**src/rtl/stream_demux_n.sv**
```systemverilog
`default_nettype none
// ============================================================================
// Module   : stream_demux_n
// Purpose  : Packet-aware 1-to-N valid/ready stream demultiplexer. The first
//            word of a packet picks the destination channel from sel. That
//            route is held until the word carrying inLast has been accepted.
//            Each channel has a single output register, so latency is one
//            cycle. Words that select a channel that does not exist are
//            accepted, discarded and counted in a saturating error counter.
// Ports    : clk      - clock, rising edge
//            rst_n    - asynchronous active-low reset
//            inPort   - input data word (WIDTH)
//            inValid  - input word offered
//            inLast   - offered word closes its packet
//            inReady  - input word accepted this cycle when inValid is high
//            sel      - destination channel, sampled on the first packet word
//            outPort  - channel k data in bits [k*WIDTH +: WIDTH]
//            outValid - per-channel valid
//            outLast  - per-channel last flag
//            outReady - per-channel downstream ready
//            errCount - words dropped because of an out-of-range select
// Revision : 1.0 - initial release
// ============================================================================
module stream_demux_n #(
  parameter int WIDTH    = 16,
  parameter int CHANNELS = 4,
  parameter int SELW     = 2,
  parameter int ERRW     = 8
) (
  input  logic                      clk,
  input  logic                      rst_n,
  input  logic [WIDTH-1:0]          inPort,
  input  logic                      inValid,
  input  logic                      inLast,
  output logic                      inReady,
  input  logic [SELW-1:0]           sel,
  output logic [CHANNELS*WIDTH-1:0] outPort,
  output logic [CHANNELS-1:0]       outValid,
  output logic [CHANNELS-1:0]       outLast,
  input  logic [CHANNELS-1:0]       outReady,
  output logic [ERRW-1:0]           errCount
);

  typedef enum logic [0:0] {
    ST_IDLE = 1'b0,
    ST_PKT  = 1'b1
  } state_t;

  localparam logic [31:0] NUM_CH = CHANNELS;

  state_t          state;
  logic [SELW-1:0] curSel;
  logic [1:0]      rst_sync;
  logic            run;
  logic [SELW-1:0] route;
  logic [31:0]     route_ext;
  logic            route_ok;
  logic            route_ready;
  logic            accept;

  // Two-stage release synchroniser: the block stays closed until the second
  // rising edge after rst_n deasserts, so inReady never rises asynchronously.
  always_ff @(posedge clk or negedge rst_n) begin
    if (!rst_n) begin
      rst_sync <= 2'b00;
    end else begin
      rst_sync <= {rst_sync[0], 1'b1};
    end
  end

  assign run = rst_sync[1];

  // The destination is locked once a packet has started.
  assign route     = (state == ST_PKT) ? curSel : sel;
  assign route_ext = {{(32-SELW){1'b0}}, route};
  assign route_ok  = (route_ext < NUM_CH);

  // Space on the routed channel: empty now, or being drained this cycle.
  always_comb begin
    route_ready = 1'b1;
    for (int k = 0; k < CHANNELS; k++) begin
      if (route_ext == 32'(k)) begin
        route_ready = !outValid[k] || outReady[k];
      end
    end
  end

  // Out-of-range words are always taken so that they can be discarded.
  assign inReady = run && (!route_ok || route_ready);
  assign accept  = inValid && inReady;

  generate
    for (genvar k = 0; k < CHANNELS; k++) begin : g_chan
      logic             load;
      logic [WIDTH-1:0] data_q;
      logic             last_q;
      logic             valid_q;

      assign load = accept && route_ok && (route_ext == 32'(k));

      // Data and last are cleared whenever the slot empties, so an idle
      // channel always reads as zero rather than showing stale data.
      always_ff @(posedge clk or negedge rst_n) begin
        if (!rst_n) begin
          data_q  <= '0;
          last_q  <= 1'b0;
          valid_q <= 1'b0;
        end else if (load) begin
          data_q  <= inPort;
          last_q  <= inLast;
          valid_q <= 1'b1;
        end else if (outReady[k]) begin
          data_q  <= '0;
          last_q  <= 1'b0;
          valid_q <= 1'b0;
        end
      end

      assign outPort[k*WIDTH +: WIDTH] = data_q;
      assign outLast[k]                = last_q;
      assign outValid[k]               = valid_q;
    end
  endgenerate

  // Saturating count of discarded words.
  always_ff @(posedge clk or negedge rst_n) begin
    if (!rst_n) begin
      errCount <= '0;
    end else if (accept && !route_ok && (errCount != {ERRW{1'b1}})) begin
      errCount <= errCount + ERRW'(1);
    end
  end

  // Packet framing: follows inLast even for discarded words.
  always_ff @(posedge clk or negedge rst_n) begin
    if (!rst_n) begin
      state  <= ST_IDLE;
      curSel <= '0;
    end else if (accept) begin
      case (state)
        ST_IDLE: begin
          if (!inLast) begin
            state  <= ST_PKT;
            curSel <= sel;
          end
        end
        ST_PKT: begin
          if (inLast) begin
            state <= ST_IDLE;
          end
        end
        default: state <= ST_IDLE;
      endcase
    end
  end

endmodule
`default_nettype wire

```
**config.mk**
```make
export PLATFORM = ihp-sg13g2
export DESIGN_NAME = stream_demux_n
export DESIGN_NICKNAME = d
export VERILOG_FILES = /design/src/rtl/stream_demux_n.sv
export SDC_FILE = /design/constraint.sdc
export NUM_CORES = 1
export LEC_CHECK = 0
export BUFFER_PORTS_ARGS = -buffer_cell sg13g2_buf_2
export CAP_MARGIN = 40
export CORE_AREA = 18 18 125 128
export CTS_BUF_LIST = sg13g2_buf_4
export DETAILED_ROUTE_END_ITERATION = 8
export DIE_AREA = 0 0 143 146
export PLACE_DENSITY = 0.87
export RECOVER_POWER = 100
export SLEW_MARGIN = 5
export SYNTH_ARGS = -nofsm -noshare
export SYNTH_HDL_FRONTEND = slang
export SYNTH_SLANG_ARGS = --single-unit
```
**constraint.sdc**
```tcl
create_clock -name clk -period 2.15 [get_ports clk]
set_input_delay 0.3225 -clock clk [delete_from_list [all_inputs] [get_ports clk]]
set_output_delay 0.3225 -clock clk [all_outputs]
set_load 0.1 [all_outputs]
```
**ihp-sg13g2_excerpts/config.mk**
```make
# From ihp-sg13g2/config.mk (excerpt)
# The design's config.mk overrides what is set with ?=.
export DONT_USE_CELLS += \
sg13g2_lgcp_1 \
sg13g2_sighold \
sg13g2_slgcp_1 \
sg13g2_dfrbp_2
export MIN_ROUTING_LAYER    ?= Metal2
export MAX_ROUTING_LAYER    ?= Metal5
```
**ihp-sg13g2_excerpts/tech.lef**
```lef
# From ihp-sg13g2/lef/sg13g2_tech.lef (excerpt)
LAYER Metal1
  TYPE ROUTING ;
  DIRECTION HORIZONTAL ;
  PITCH 0.42 ;
  WIDTH 0.16 ;
END Metal1
LAYER Metal2
  TYPE ROUTING ;
  DIRECTION VERTICAL ;
  PITCH 0.48 ;
  WIDTH 0.20 ;
END Metal2
LAYER Metal3
  TYPE ROUTING ;
  DIRECTION HORIZONTAL ;
  PITCH 0.42 ;
  WIDTH 0.20 ;
END Metal3
LAYER Metal4
  TYPE ROUTING ;
  DIRECTION VERTICAL ;
  PITCH 0.48 ;
  WIDTH 0.20 ;
END Metal4
LAYER Metal5
  TYPE ROUTING ;
  DIRECTION HORIZONTAL ;
  PITCH 0.42 ;
  WIDTH 0.20 ;
END Metal5
# From ihp-sg13g2/lef/sg13g2_stdcell.lef (excerpt)
SITE CoreSite
  CLASS CORE ;
  SIZE 0.48 BY 3.78 ;
END CoreSite
```
**ihp-sg13g2_excerpts/setRC.tcl**
```tcl
# From ihp-sg13g2/setRC.tcl (excerpt)
# kohm/um and pF/um, for estimates until the routed wires are extracted.
set_layer_rc -layer Metal2 -resistance 2.53519E-03 -capacitance 1.69121E-04
set_layer_rc -layer Metal3 -resistance 1.54329E-03 -capacitance 1.82832E-04
set_layer_rc -layer Metal4 -resistance 6.31424E-04 -capacitance 1.66454E-04
set_layer_rc -layer Metal5 -resistance 6.84051E-04 -capacitance 8.57431E-05
set_wire_rc -signal -resistance 2.07259E-03 -capacitance 1.73072E-04
set_wire_rc -clock -resistance 2.48603E-03 -capacitance 1.44812E-04
```
**ihp-sg13g2_excerpts/cells.lib**
```liberty
/* Parts of the Liberty data used for synthesis and timing (excerpt, values as in the source). It
   holds, for a selection of cell families, the type with the most total area after synthesis (run
   1). It also covers part of the worst setup path after layout (run 1). Some of that path's arcs
   have their delay table, with only the index points near the path's slews and loads. Where several
   tables fit an arc's edges, the slowest sets its delay; tables that set no delay on this path are
   left out. Everything else is left out. */
/* ihp-sg13g2/lib/sg13g2_stdcell_typ_1p20V_25C.lib */
library (sg13g2_stdcell_typ_1p20V_25C) {
  delay_model : table_lookup;
  capacitive_load_unit (1,pf);
  leakage_power_unit : "1pW";
  time_unit : "1ns";
  voltage_unit : "1V";
  nom_temperature : 25;
  nom_voltage : 1.2;
  operating_conditions (sg13g2_stdcell_typ_1p20V_25C) {
    process : 1;
    temperature : 25;
    voltage : 1.2;
  }
  lu_table_template (TIMING_DELAY_7x7ds1) {
    variable_1 : input_net_transition;
    variable_2 : total_output_net_capacitance;
  }
  cell (sg13g2_and2_1) {
    area : 9.072;
    pin (X) {
      direction : "output";
      function : "(A*B)";
      timing () {
        related_pin : "B";
        timing_sense : positive_unate;
        timing_type : combinational;
        cell_fall (TIMING_DELAY_7x7ds1) {
          index_1 ("0.0186, 0.0966");
          index_2 ("0.001, 0.0234");
          values ( \
            "0.0614448, 0.117965", \
            "0.0973659, 0.155017" \
          );
        }
      }
    }
    pin (A) {
      direction : "input";
      capacitance : 0.00254256;
    }
    pin (B) {
      direction : "input";
      capacitance : 0.00253612;
    }
  }
  cell (sg13g2_buf_1) {
    area : 7.2576;
    pin (X) {
      direction : "output";
      function : "A";
      timing () {
        related_pin : "A";
        timing_sense : positive_unate;
        timing_type : combinational;
        cell_rise (TIMING_DELAY_7x7ds1) {
          index_1 ("0.0186, 0.0966");
          index_2 ("0.0234, 0.039");
          values ( \
            "0.115315, 0.158891", \
            "0.149228, 0.192875" \
          );
        }
      }
    }
    pin (A) {
      direction : "input";
      capacitance : 0.00226339;
    }
  }
  cell (sg13g2_dfrbpq_1) {
    area : 48.9888;
    cell_leakage_power : 510.516;
    pin (Q) {
      direction : "output";
      function : "IQ";
      timing () {
        related_pin : "CLK";
        timing_sense : non_unate;
        timing_type : rising_edge;
        cell_fall (TIMING_DELAY_7x7ds1) {
          index_1 ("0.0186, 0.0966, 0.174");
          index_2 ("0.001, 0.0234, 0.039");
          values ( \
            "0.154285, 0.209118, 0.243731", \
            "0.191894, 0.246853, 0.281603", \
            "0.217177, 0.272107, 0.306819" \
          );
        }
      }
    }
    pin (CLK) {
      direction : "input";
      capacitance : 0.00276968;
    }
    pin (D) {
      direction : "input";
      capacitance : 0.00141962;
    }
    pin (RESET_B) {
      direction : "input";
      capacitance : 0.00508666;
    }
    ff (IQ,IQN) {
      clear : "RESET_B'";
      clocked_on : "CLK";
      next_state : "D";
    }
  }
  cell (sg13g2_mux2_1) {
    area : 18.144;
    cell_leakage_power : 246.339;
    pin (X) {
      direction : "output";
      function : "(!S*A0)+(S*A1)";
      timing () {
        related_pin : "S";
        timing_sense : negative_unate;
        timing_type : combinational;
        when : "(A0 * !A1)";
        cell_rise (TIMING_DELAY_7x7ds1) {
          index_1 ("0.0186, 0.0966");
          index_2 ("0.001, 0.0234, 0.039");
          values ( \
            "0.115562, 0.184804, 0.228487", \
            "0.148863, 0.218209, 0.261906" \
          );
        }
        cell_fall (TIMING_DELAY_7x7ds1) {
          index_1 ("0.0186, 0.0966, 0.174");
          index_2 ("0.001, 0.0234, 0.039");
          values ( \
            "0.138607, 0.204684, 0.240811", \
            "0.171992, 0.237997, 0.274246", \
            "0.193266, 0.259153, 0.295551" \
          );
        }
      }
    }
    pin (A0) {
      direction : "input";
      capacitance : 0.00278055;
    }
    pin (A1) {
      direction : "input";
      capacitance : 0.00288461;
    }
    pin (S) {
      direction : "input";
      capacitance : 0.00505031;
    }
  }
  cell (sg13g2_nand2b_1) {
    area : 9.072;
    cell_leakage_power : 128.618;
    pin (Y) {
      direction : "output";
      function : "!(!A_N*B)";
    }
    pin (A_N) {
      direction : "input";
      capacitance : 0.00224218;
    }
    pin (B) {
      direction : "input";
      capacitance : 0.00302537;
    }
  }
  cell (sg13g2_nor2b_1) {
    area : 9.072;
    cell_leakage_power : 130.258;
    pin (Y) {
      direction : "output";
      function : "!(A+!B_N)";
    }
    pin (A) {
      direction : "input";
      capacitance : 0.00292348;
    }
    pin (B_N) {
      direction : "input";
      capacitance : 0.00226593;
    }
  }
}
```
* The excerpt's cells in the synthesized netlist (run 1) *
instances and area
  cell type         number  total area (um2)
  dfrbpq_1          77      3,772.1
  mux2_1            58      1,052.4
  nor2b_1           53      480.8
  nand2b_1          22      199.6
  buf_1             24      174.2
  and2_1            1       9.1
  other types (18)  67      752.9
  total             302     6,441.1

* Slew, load and delay along the final worst setup path (run 1) *
Extracted parasitics: loads include the wires, and delays are computed at the effective capacitance, not at the whole load.

start of the path
  path kind = register -> output
  launch clock arrival = 0.2818 ns

arcs
  cell type  arc       transitions   input wire delay (ns)  input transition (ns)  load (pF)  cell delay (ns)
  dfrbpq_1   CLK -> Q  rise -> fall  0.0000                 0.0447                 0.0206     0.2147
  mux2_1     S -> X    fall -> rise  0.0003                 0.0709                 0.0179     0.1900
  buf_1      A -> X    rise -> rise  0.0003                 0.0865                 0.0387     0.1874
  mux2_1     S -> X    rise -> fall  0.0002                 0.1628                 0.0160     0.2341
  mux2_1     A0 -> X   fall -> fall  0.0002                 0.0749                 0.0035     0.1283
  and2_1     B -> X    fall -> fall  0.0000                 0.0370                 0.0031     0.0753
  buf_2      A -> X    fall -> fall  0.0000                 0.0216                 0.1026     0.1855

end of the path
  arrival = 1.4996 ns
  required time = 1.8275 ns
  slack = 0.3279 ns

==> flow_summary.json, run 1 <==
{
  "clock_skew_ns": 0.00538,
  "overflow": 0,
  "detailed_place.area_um2": 7290,
  "cts_buffers": 17,
  "grt_pass1_wl_um": 20000,
  "synth_warnings": 1,
  "grt_usage_pct": 8.88,
  "powerDensity_nw_per_um2": 542,
  "ir_drop_uv": 5510,
  "htreeDepth": 4,
  "postCtsSetupRepairBufs": 0,
  "p_int_w": 0.00278,
  "die_x_um": 143,
  "core_um2": 11300,
  "finalCritPeriodShare_pct": 84.7,
  "rows": 28,
  "outcome": "finished, violations left",
  "nNetsFinal": 455,
  "ys_ff_latch": 77,
  "violations": "max-fanout violations",
  "p_sw_w": 0.00122,
  "cts_tree": "built",
  "maxCapViolCount": 0,
  "hp-start": "rst_sync[0]",
  "clock_path_buffers": 2,
  "dieHeight_um": 146,
  "synth.area.top_cells": "dfrbpq_1 (59%), mux2_1 (16%), nor2b_1 (7.5%), nand2b_1 (3.1%), o21ai_1 (3.0%)",
  "ioPinCount": 107,
  "switching_share_pct": 30.5,
  "yosysUniqueCellTypes": 24,
  "min_to": "rst_sync[1]",
  "seq_area_frac_synth_pct": 58.6,
  "synth_area_per_cell_um2": 21.3,
  "rsz0062_at_grt": "no",
  "numPortBuffers": 98,
  "r2r_slack_ns": 0.45,
  "fmax_ghz": 0.549,
  "whs_path_depth": 0,
  "floorplan.die_area_um2": 20900,
  "route.vias.total": 2439,
  "start_util_pct": 57.1,
  "cp.arrival_ns": 1.50,
  "areaGrowthSynthToFinish_pct": 14.8,
  "cts_resized": 0,
  "synth.largest_area_cell": "dfrbpq_1",
  "clk_latency_ns": 0.28,
  "fin_util_pct": 65.6,
  "pwr-share-comb_pct": 28.6,
  "setup_tns_ns": 0,
  "rr_startpoint": "state",
  "drv_fanout": 1,
  "gp_congestion": 0.522,
  "antenna_found_initial": 0,
  "crit_path_end_kind": "output pin",
  "crit_type": "reg2out",
  "seq_power_share_pct": 56.4,
  "routedWlPerCell_um": 30.5,
  "cts.clk_slew.worst_paths_ns": 0.04,
  "drc": 0,
  "firstDrtPassIters": 4,
  "metal2Wirelength_um": 7650,
  "metal3_length_um": 5340,
  "synth_area_um2": 6440,
  "hp-class": "reg2reg",
  "finalSetupViolations": 0,
  "diodes": 0,
  "postSynthCellCount": 302,
  "postRouteWirelength_um": 13100,
  "drive_gt1_share_pct": 11.6,
  "grt_pass1_vias": 2726,
  "p_leak_nw": 277,
  "slew_headroom_pct": 70.9,
  "hpwlAfterDp_um": 10500,
  "required_ns": 1.83,
  "grt_max_degree": 17,
  "startpoint_type": "register",
  "hold_viol_final": 0,
  "wl_metal4_um": 108,
  "pwr-share-clk_pct": 15.0,
  "worst_pin_slew_ns": 0.729,
  "drv_slew": 0,
  "nFillCells": 578,
  "ff2ff_path_depth": 5,
  "drtAntennaViolNets": 0,
  "avgViaCountPerCell": 5.67,
  "r2r-end": "g_chan[0].data_q[5]",
  "hold_buffers": 0,
  "first_iter_violations": 96,
  "yosys.area.top_type_share_pct": 58.6,
  "cts_sinks": 77,
  "worst-path-max-fanout": 6,
  "tap_cells": 0,
  "final_area_um2": 7400,
  "period_minus_slack_ns": 1.82,
  "ctsRootBufferMaster": "buf_4"
}
[Yosys cell counts]
| cell | count |
|---|---|
| a21o_1 | 2 |
| buf_4 | 6 |
| nand2_1 | 6 |
| buf_1 | 24 |
| nor3_1 | 1 |
| mux4_1 | 1 |
| dfrbpq_1 | 77 |
| a21oi_1 | 1 |
| nor2b_1 | 53 |
| nand2b_1 | 22 |
| nand3_1 | 1 |
| and3_1 | 2 |
| mux2_1 | 58 |
| and2_1 | 1 |
| a22oi_1 | 1 |
| nor2_1 | 1 |
| or2_1 | 1 |
| inv_1 | 3 |
| tielo | 1 |
| o21ai_1 | 21 |
| nand2_2 | 13 |
| tiehi | 1 |
| buf_8 | 4 |
| nor4_2 | 1 |
[registers in the layout, indices dropped and copies added (netlist names)]
register,flops
curSel,2
g_chan.data_q,64
g_chan.last_q,4
g_chan.valid_q,4
rst_sync,2
state,1
[area by class of cell]
| cell class | instances | area (um2) | area share, % |
|---|---|---|---|
| flip-flops and latches | 77 | 3770 | 51.0 |
| multi-input cells | 186 | 2250 | 30.5 |
| repair buffers | 135 | 1030 | 13.9 |
| clock buffers | 17 | 247 | 3.34 |
| tie cells | 9 | 65.3 | 0.883 |
| clock inverters | 3 | 16.3 | 0.221 |
| inverters | 3 | 16.3 | 0.221 |
[critical path: stages, from the launching register on]
cell and delay [ns]:
dfrbpq_1 0.21, mux2_1 0.19, buf_1 0.19, mux2_1 0.23
mux2_1 0.13, and2_1 0.08, buf_2 0.19
[metal layers]
metal   global-route usage [%]  up-vias  part of all wire (%)
Metal5                       0        -                 0.023
Metal4                       0        2                  0.82
Metal3                    12.8       26                    41
Metal2                    23.8     1115                    58
Metal1                       -     1296                     -
[power groups by stage]
stage | Combinational, W | Sequential, W | Clock [W]
6_report | 0.00114 | 0.00226 | 0.000601
5_1_grt | 0.00119 | 0.00228 | 0.000665
4_1_cts | 0.00119 | 0.00227 | 0.000609
3_5_place_dp | 0.00119 | 0.00229 | 0
3_3_place_gp | 0.00117 | 0.00228 | 0
2_1_floorplan | 0.000493 | 0.00276 | 0
[stage by stage]
stage	power, W	instances	setup slack, ns	hold slack [ns]
finish	0.00401	430	0.328	0.198
global route	0.00413	430	0.222	0.198
CTS	0.00407	430	0.307	0.198
detailed placement	0.00348	410	0.502	0.186
global placement	0.00345	410	0.544	0.185
floorplan	0.00325	309	0.696	0.184
[placed cells by master (no fill, tap or decap)]
master / synthesis / final
o21ai_1: 21 / 21
or2_1: 1 / 1
and2_1: 1 / 1
a22oi_1: 1 / 1
a21oi_1: 1 / 1
a21o_1: 2 / 2
nand2b_1: 22 / 22
buf_1: 24 / 110
inv_1: 3 / 6
tiehi: 1 / 1
nor2_1: 1 / 1
tielo: 1 / 8
dfrbpq_1: 77 / 77
mux2_1: 58 / 58
nand3_1: 1 / 1
mux4_1: 1 / 1
nand2_2: 13 / 8
nor3_1: 1 / 1
buf_4: 6 / 17
nand2_1: 6 / 11
nor2b_1: 53 / 53
and3_1: 2 / 2
nor4_1: 0 / 1
buf_2: 0 / 25
[how the worst max path moves through the flow]
stage / start / end
finish: state / inReady
global route: state / inReady
CTS: state / inReady
detailed placement: sel[0] / inReady
global placement: sel[0] / inReady
floorplan: outReady[1] / inReady
[kinds of logic after synthesis]
family          synth area share, %
compound gates                 3.66
buf+inv                        5.77
flops                          58.6
mux                            16.9
other cells                   0.225
simple gates                   14.8
Note: power is estimated with default switching activity, not from simulation.
==> run 2, diff against run 1 <==
--- a/config.mk
+++ b/config.mk
@@ -7,11 +7,11 @@
 export LEC_CHECK = 0
 export BUFFER_PORTS_ARGS = -buffer_cell sg13g2_buf_2
 export CAP_MARGIN = 40
-export CORE_AREA = 18 18 125 128
+export CORE_AREA = 18 18 129 132
 export CTS_BUF_LIST = sg13g2_buf_4
 export DETAILED_ROUTE_END_ITERATION = 8
-export DIE_AREA = 0 0 143 146
-export PLACE_DENSITY = 0.87
+export DIE_AREA = 0 0 147 150
+export PLACE_DENSITY = 0.82
 export RECOVER_POWER = 100
 export SLEW_MARGIN = 5
 export SYNTH_ARGS = -nofsm -noshare
==> constraint.sdc (replaced) <==
create_clock -name clk -period 1.9 [get_ports clk]
set_input_delay 0.285 -clock clk [delete_from_list [all_inputs] [get_ports clk]]
set_output_delay 0.285 -clock clk [all_outputs]
set_load 0.1 [all_outputs]
==> run 2 against run 1 <==
Net effect: the flow still finishes with violations (max-fanout violations); critical path type unchanged; core utilization decreased by 4.8 points; count of clock-buffer cells in the layout unchanged; critical path depth unchanged.
==> flow_summary.json, run 2 (synthesis results as in run 1) <==
{
  "maxCapViolCount": 0,
  "numPortBuffers": 98,
  "worst_pin_slew_ns": 0.548,
  "drv_fanout": 1,
  "setup_tns_ns": 0,
  "first_iter_violations": 106,
  "cts_buffers": 17,
  "avgViaCountPerCell": 5.83,
  "detailed_place.area_um2": 7260,
  "largest_reg_flops": 64,
  "cpMostUsedCell": "mux2_1",
  "htreeDepth": 4,
  "die_x_um": 147,
  "grt_usage_pct": 8.14,
  "required_ns": 1.62,
  "hp-class": "in2reg",
  "finalSetupViolations": 0,
  "ff2ff_path_depth": 6,
  "startpoint_type": "register",
  "postRouteWirelength_um": 12700,
  "largest_register": "g_chan.data_q",
  "clk_latency_ns": 0.29,
  "start_util_pct": 53.2,
  "routedWlPerCell_um": 29.8,
  "r2r_slack_ns": 0.18,
  "final_common_cell": "buf_1",
  "critPathLaunch": "state",
  "diodes": 0,
  "rsz0062_at_grt": "no",
  "overflow": 0,
  "fmax_ghz": 0.565,
  "cpMaxStageDelayCell": "mux2_2",
  "floorplan.die_area_um2": 22100,
  "grt_pass1_wl_um": 19400,
  "hpwlAfterDp_um": 10000,
  "top_regs": "g_chan.data_q x64, g_chan.last_q x4, g_chan.valid_q x4",
  "violations": "max-fanout violations",
  "rr_startpoint": "state",
  "finalCritPeriodShare_pct": 93.2,
  "postCtsSetupRepairBufs": 0,
  "cts_tree": "built",
  "powerDensity_nw_per_um2": 616,
  "areaGrowthSynthToFinish_pct": 14.2,
  "cts_sinks": 77,
  "crit_type": "reg2out",
  "drc": 0,
  "dieHeight_um": 150,
  "final_area_um2": 7350,
  "ir_drop_uv": 5930,
  "drv_slew": 0,
  "tap_cells": 0,
  "setup.worst_path.end": "inReady",
  "period_minus_slack_ns": 1.77,
  "cts.clk_slew.worst_paths_ns": 0.04,
  "route.vias.total": 2477,
  "worst-path-max-fanout": 7,
  "path_cells": "mux2_2, buf_1, mux2_1, mux2_1, and2_1, buf_2",
  "drive_gt1_share_pct": 11.5,
  "outcome": "finished, violations left",
  "r2r-end": "g_chan[0].data_q[14]",
  "ioPinCount": 107,
  "ctsRootBufferMaster": "buf_4",
  "clock_skew_ns": 0.00521,
  "firstDrtPassIters": 4,
  "core_um2": 12100,
  "drtAntennaViolNets": 0,
  "final_cell_mix": "buf_1 (105), dfrbpq_1 (77), mux2_1 (57)",
  "cpPeakStageDelay_ns": 0.25,
  "hold_viol_final": 0,
  "grt_max_degree": 17,
  "antenna_found_initial": 0,
  "grt_pass1_vias": 2734,
  "rows": 29,
  "slew_headroom_pct": 78.1,
  "clock_path_buffers": 2,
  "cp.arrival_ns": 1.49,
  "gp_congestion": 0.505,
  "hold_buffers": 0,
  "crit_path_end_kind": "output pin",
  "nNetsFinal": 450,
  "p_leak_nw": 326
}
==> run 2: cell types whose count changed in the layout (fill, tap and decap cells not counted) <==
cell and delta:
mux2_1 -1, nand2_2 -2, buf_1 -5, nand2_1 +2, mux2_2 +1
==> run 2: worst min path at each step <==
stage                      from                    to  slack (ns)  cells past startpoint
CTS                   inPort[6]   g_chan[0].data_q[6]        0.17                      3
global placement    rst_sync[0]           rst_sync[1]        0.19                      0
detailed placement  rst_sync[0]           rst_sync[1]        0.19                      0
finish               inPort[15]  g_chan[0].data_q[15]        0.18                      3
global route         inPort[13]  g_chan[0].data_q[13]        0.15                      3
floorplan           rst_sync[0]           rst_sync[1]        0.18                      0
==> run 2: what timing repair did <==
| item | in CTS | in global routing |
|---|---|---|
| setup endpoints to repair | 0 | 1 |
| gates resized for setup | 0 | 1 |
| hold endpoints to repair | 0 | 0 |
==> run 2: layout make-up <==
class | instances | area (um2)
fillers | 673 | 4750
flip-flops and latches | 77 | 3770
multi-input cells | 186 | 2250
repair buffers | 130 | 989
clock buffers | 17 | 247
tie cells | 9 | 65.3
clock inverters | 3 | 16.3
inverters | 3 | 16.3
==> run 2: power by group <==
group | internal [W] | total (W) | switching, W
combinational | 0.000337 | 0.00129 | 0.000952
sequential | 0.00248 | 0.00255 | 0.0000721
clock | 0.000330 | 0.000687 | 0.000357
total | 0.00315 | 0.00453 | 0.00138
==> run 2: critical path: cells and delay by family (launching register included) <==
| kind | cells | cell delay [ns] |
|---|---|---|
| and+or+nand+nor | 1 | 0.09 |
| muxes | 3 | 0.54 |
| buffers and inverters | 2 | 0.33 |
| DFF | 1 | 0.24 |
==> run 2: routing by layer <==
metal   wire length [um]  global-route usage [%]  vias to the layer above
Metal2              6860                    21.0                     1155
Metal1                 -                       -                     1280
Metal5                 0                       0                        -
Metal3              5500                    12.4                       40
Metal4               325                   0.387                        2
==> run 2: per-stage QoR <==
stage          worst slack (ns)  std cells  utilization, %  total power [W]  hold WS [ns]
2_1_floorplan             0.521        309               -          0.00368         0.184
3_3_place_gp              0.375        405            60.0          0.00391         0.185
3_5_place_dp              0.333        405            60.0          0.00393         0.191
4_1_cts                  0.0975        425            62.2          0.00460         0.170
5_1_grt                  0.0329        425            60.8          0.00468         0.148
6_report                  0.129        425            60.8          0.00453         0.178
==> run 3, diff against run 2 <==
==> constraint.sdc (replaced) <==
create_clock -name clk -period 1.9 [get_ports clk]
set_input_delay 0.38 -clock clk [delete_from_list [all_inputs] [get_ports clk]]
set_output_delay 0.38 -clock clk [all_outputs]
set_load 0.1 [all_outputs]
==> run 3 against run 2 <==
Net effect: the run still ends with max-fanout violations unresolved; global-route usage up 0.11 points; sequential share of layout area down 0.076 points; final area up 0.15%; clock power down 1%; power down 0.14%; via count up 1.3%; non-clock buffer count up 1.
==> flow_summary.json, run 3 (synthesis results as in run 1) <==
{
  "outcome": "finished, violations left",
  "violations": "max-fanout violations",
  "cp.arrival_ns": 1.40,
  "cts_tree": "built",
  "drv_slew": 0,
  "postCtsSetupRepairBufs": 0,
  "nNetsFinal": 451,
  "p_leak_nw": 326,
  "path_cells": "mux2_1, mux2_1, mux2_1, and2_1, buf_2",
  "crit_type": "reg2out",
  "cpMostUsedCell": "mux2_1",
  "worst-path-max-fanout": 8,
  "hp-class": "reg2reg",
  "areaGrowthSynthToFinish_pct": 14.3,
  "pwr-share-comb_pct": 28.4,
  "cpMaxStageDelayCell": "mux2_1",
  "setup_tns_ns": 0,
  "cts.clk_slew.worst_paths_ns": 0.04,
  "antenna_found_initial": 0,
  "hold_buffers": 0,
  "cts_resized": 0,
  "numPortBuffers": 98,
  "clock_skew_ns": 0.00526,
  "ir_drop_uv": 4550,
  "die_x_um": 147,
  "drtAntennaViolNets": 0,
  "avgViaCountPerCell": 5.89,
  "grt_max_degree": 17,
  "clk_latency_ns": 0.28,
  "finalSetupViolations": 0,
  "drv_fanout": 1,
  "tap_cells": 0,
  "ioPinCount": 107,
  "postRouteWirelength_um": 12800,
  "floorplan.die_area_um2": 22100,
  "route.vias.total": 2509,
  "cts_buffers": 17,
  "drive_gt1_share_pct": 12.0,
  "required_ns": 1.52,
  "powerDensity_nw_per_um2": 614,
  "fmax_ghz": 0.563,
  "power_w": 0.00452,
  "final_common_cell": "buf_1",
  "critical_path_buf_inv_count": 1,
  "pwr-share-clk_pct": 15.0,
  "clock_path_buffers": 2,
  "core_um2": 12100,
  "start_util_pct": 53.2,
  "hpwlAfterDp_um": 10200,
  "dieHeight_um": 150,
  "hold_viol_final": 0,
  "routedWlPerCell_um": 30.1,
  "grt_usage_pct": 8.25,
  "rows": 29,
  "slew_headroom_pct": 76.3,
  "drc": 0,
  "cpPeakStageDelay_ns": 0.27,
  "worst_pin_slew_ns": 0.593,
  "largest_register": "g_chan.data_q",
  "grt_pass1_wl_um": 19800,
  "switching_share_pct": 30.4,
  "overflow": 0,
  "maxCapViolCount": 0,
  "final_cell_mix": "buf_1 (103), dfrbpq_1 (77), mux2_1 (58)",
  "cp_top_family": "multiplexers",
  "seq_power_share_pct": 56.5,
  "diodes": 0,
  "startpoint_type": "register",
  "p_sw_w": 0.00138,
  "crit_path_end_kind": "output pin",
  "grt_pass1_vias": 2711,
  "first_iter_violations": 131,
  "ctsRootBufferMaster": "buf_4",
  "rsz0062_at_grt": "no",
  "cts_sinks": 77,
  "largest_reg_flops": 64,
  "gp_congestion": 0.506,
  "htreeDepth": 4,
  "finalCritPeriodShare_pct": 93.4,
  "firstDrtPassIters": 4,
  "top_regs": "g_chan.data_q x64, g_chan.last_q x4, g_chan.valid_q x4",
  "p_int_w": 0.00315,
  "period_minus_slack_ns": 1.78
}
[run 3: worst paths after layout]
| path | cells after the start | from | end | slack, ns |
|---|---|---|---|---|
| worst min-delay path | 0 | rst_sync[0] | rst_sync[1] | 0.20 |
| worst max register to register | 6 | state | g_chan[0].data_q[11] | 0.17 |
| worst min register to register | 0 | rst_sync[0] | rst_sync[1] | 0.20 |
| min in group asynchronous | 1 | rst_n | g_chan[0].valid_q | 0.43 |
| worst max-delay path | 5 | state | inReady | 0.12 |
| max in group asynchronous | 3 | rst_n | g_chan[2].data_q[10] | 0.91 |
[run 3: power groups by stage]
stage	Clock [W]	Combinational [W]	Sequential (W)
detailed placement	0	0.00135	0.00259
global route	0.000762	0.00134	0.00257
global placement	0	0.00133	0.00258
finish	0.000680	0.00129	0.00256
CTS	0.000695	0.00135	0.00256
floorplan	0	0.000558	0.00312
[run 3: cell type report]
type                    instances  area, um2
flip-flops and latches         77       3770
clock buffers                  17        247
tie cells                       9       65.3
repair buffers                131       1000
clock inverters                 3       16.3
fillers                       657       4740
multi-input cells             186       2250
inverters                       3       16.3
[run 3: worst register-to-register path: cells and delay by family (launching register included)]
family,cells,stage delay [ns]
compound gates,1,0.05
buf+inv,2,0.43
flops,1,0.24
mux,1,0.27
simple gates,2,0.60
[run 3: metal layers]
metal | vias to the layer above | wire length [um] | global-route usage (%)
Metal5 | - | 0 | 0
Metal4 | 0 | 383 | 0.258
Metal3 | 60 | 5390 | 12.4
Metal2 | 1158 | 7030 | 21.7
Metal1 | 1291 | - | -
[run 3: per-stage QoR]
step	std cells	hold WS [ns]	worst slack [ns]	utilization [%]	cell area [um2]
finish	426	0.198	0.125	60.9	7360
global route	426	0.205	0.0127	60.9	7360
CTS	426	0.200	0.109	62.5	7560
detailed placement	406	0.188	0.270	60.3	7300
global placement	406	0.186	0.286	60.3	7300
floorplan	309	0.184	0.331	-	6490
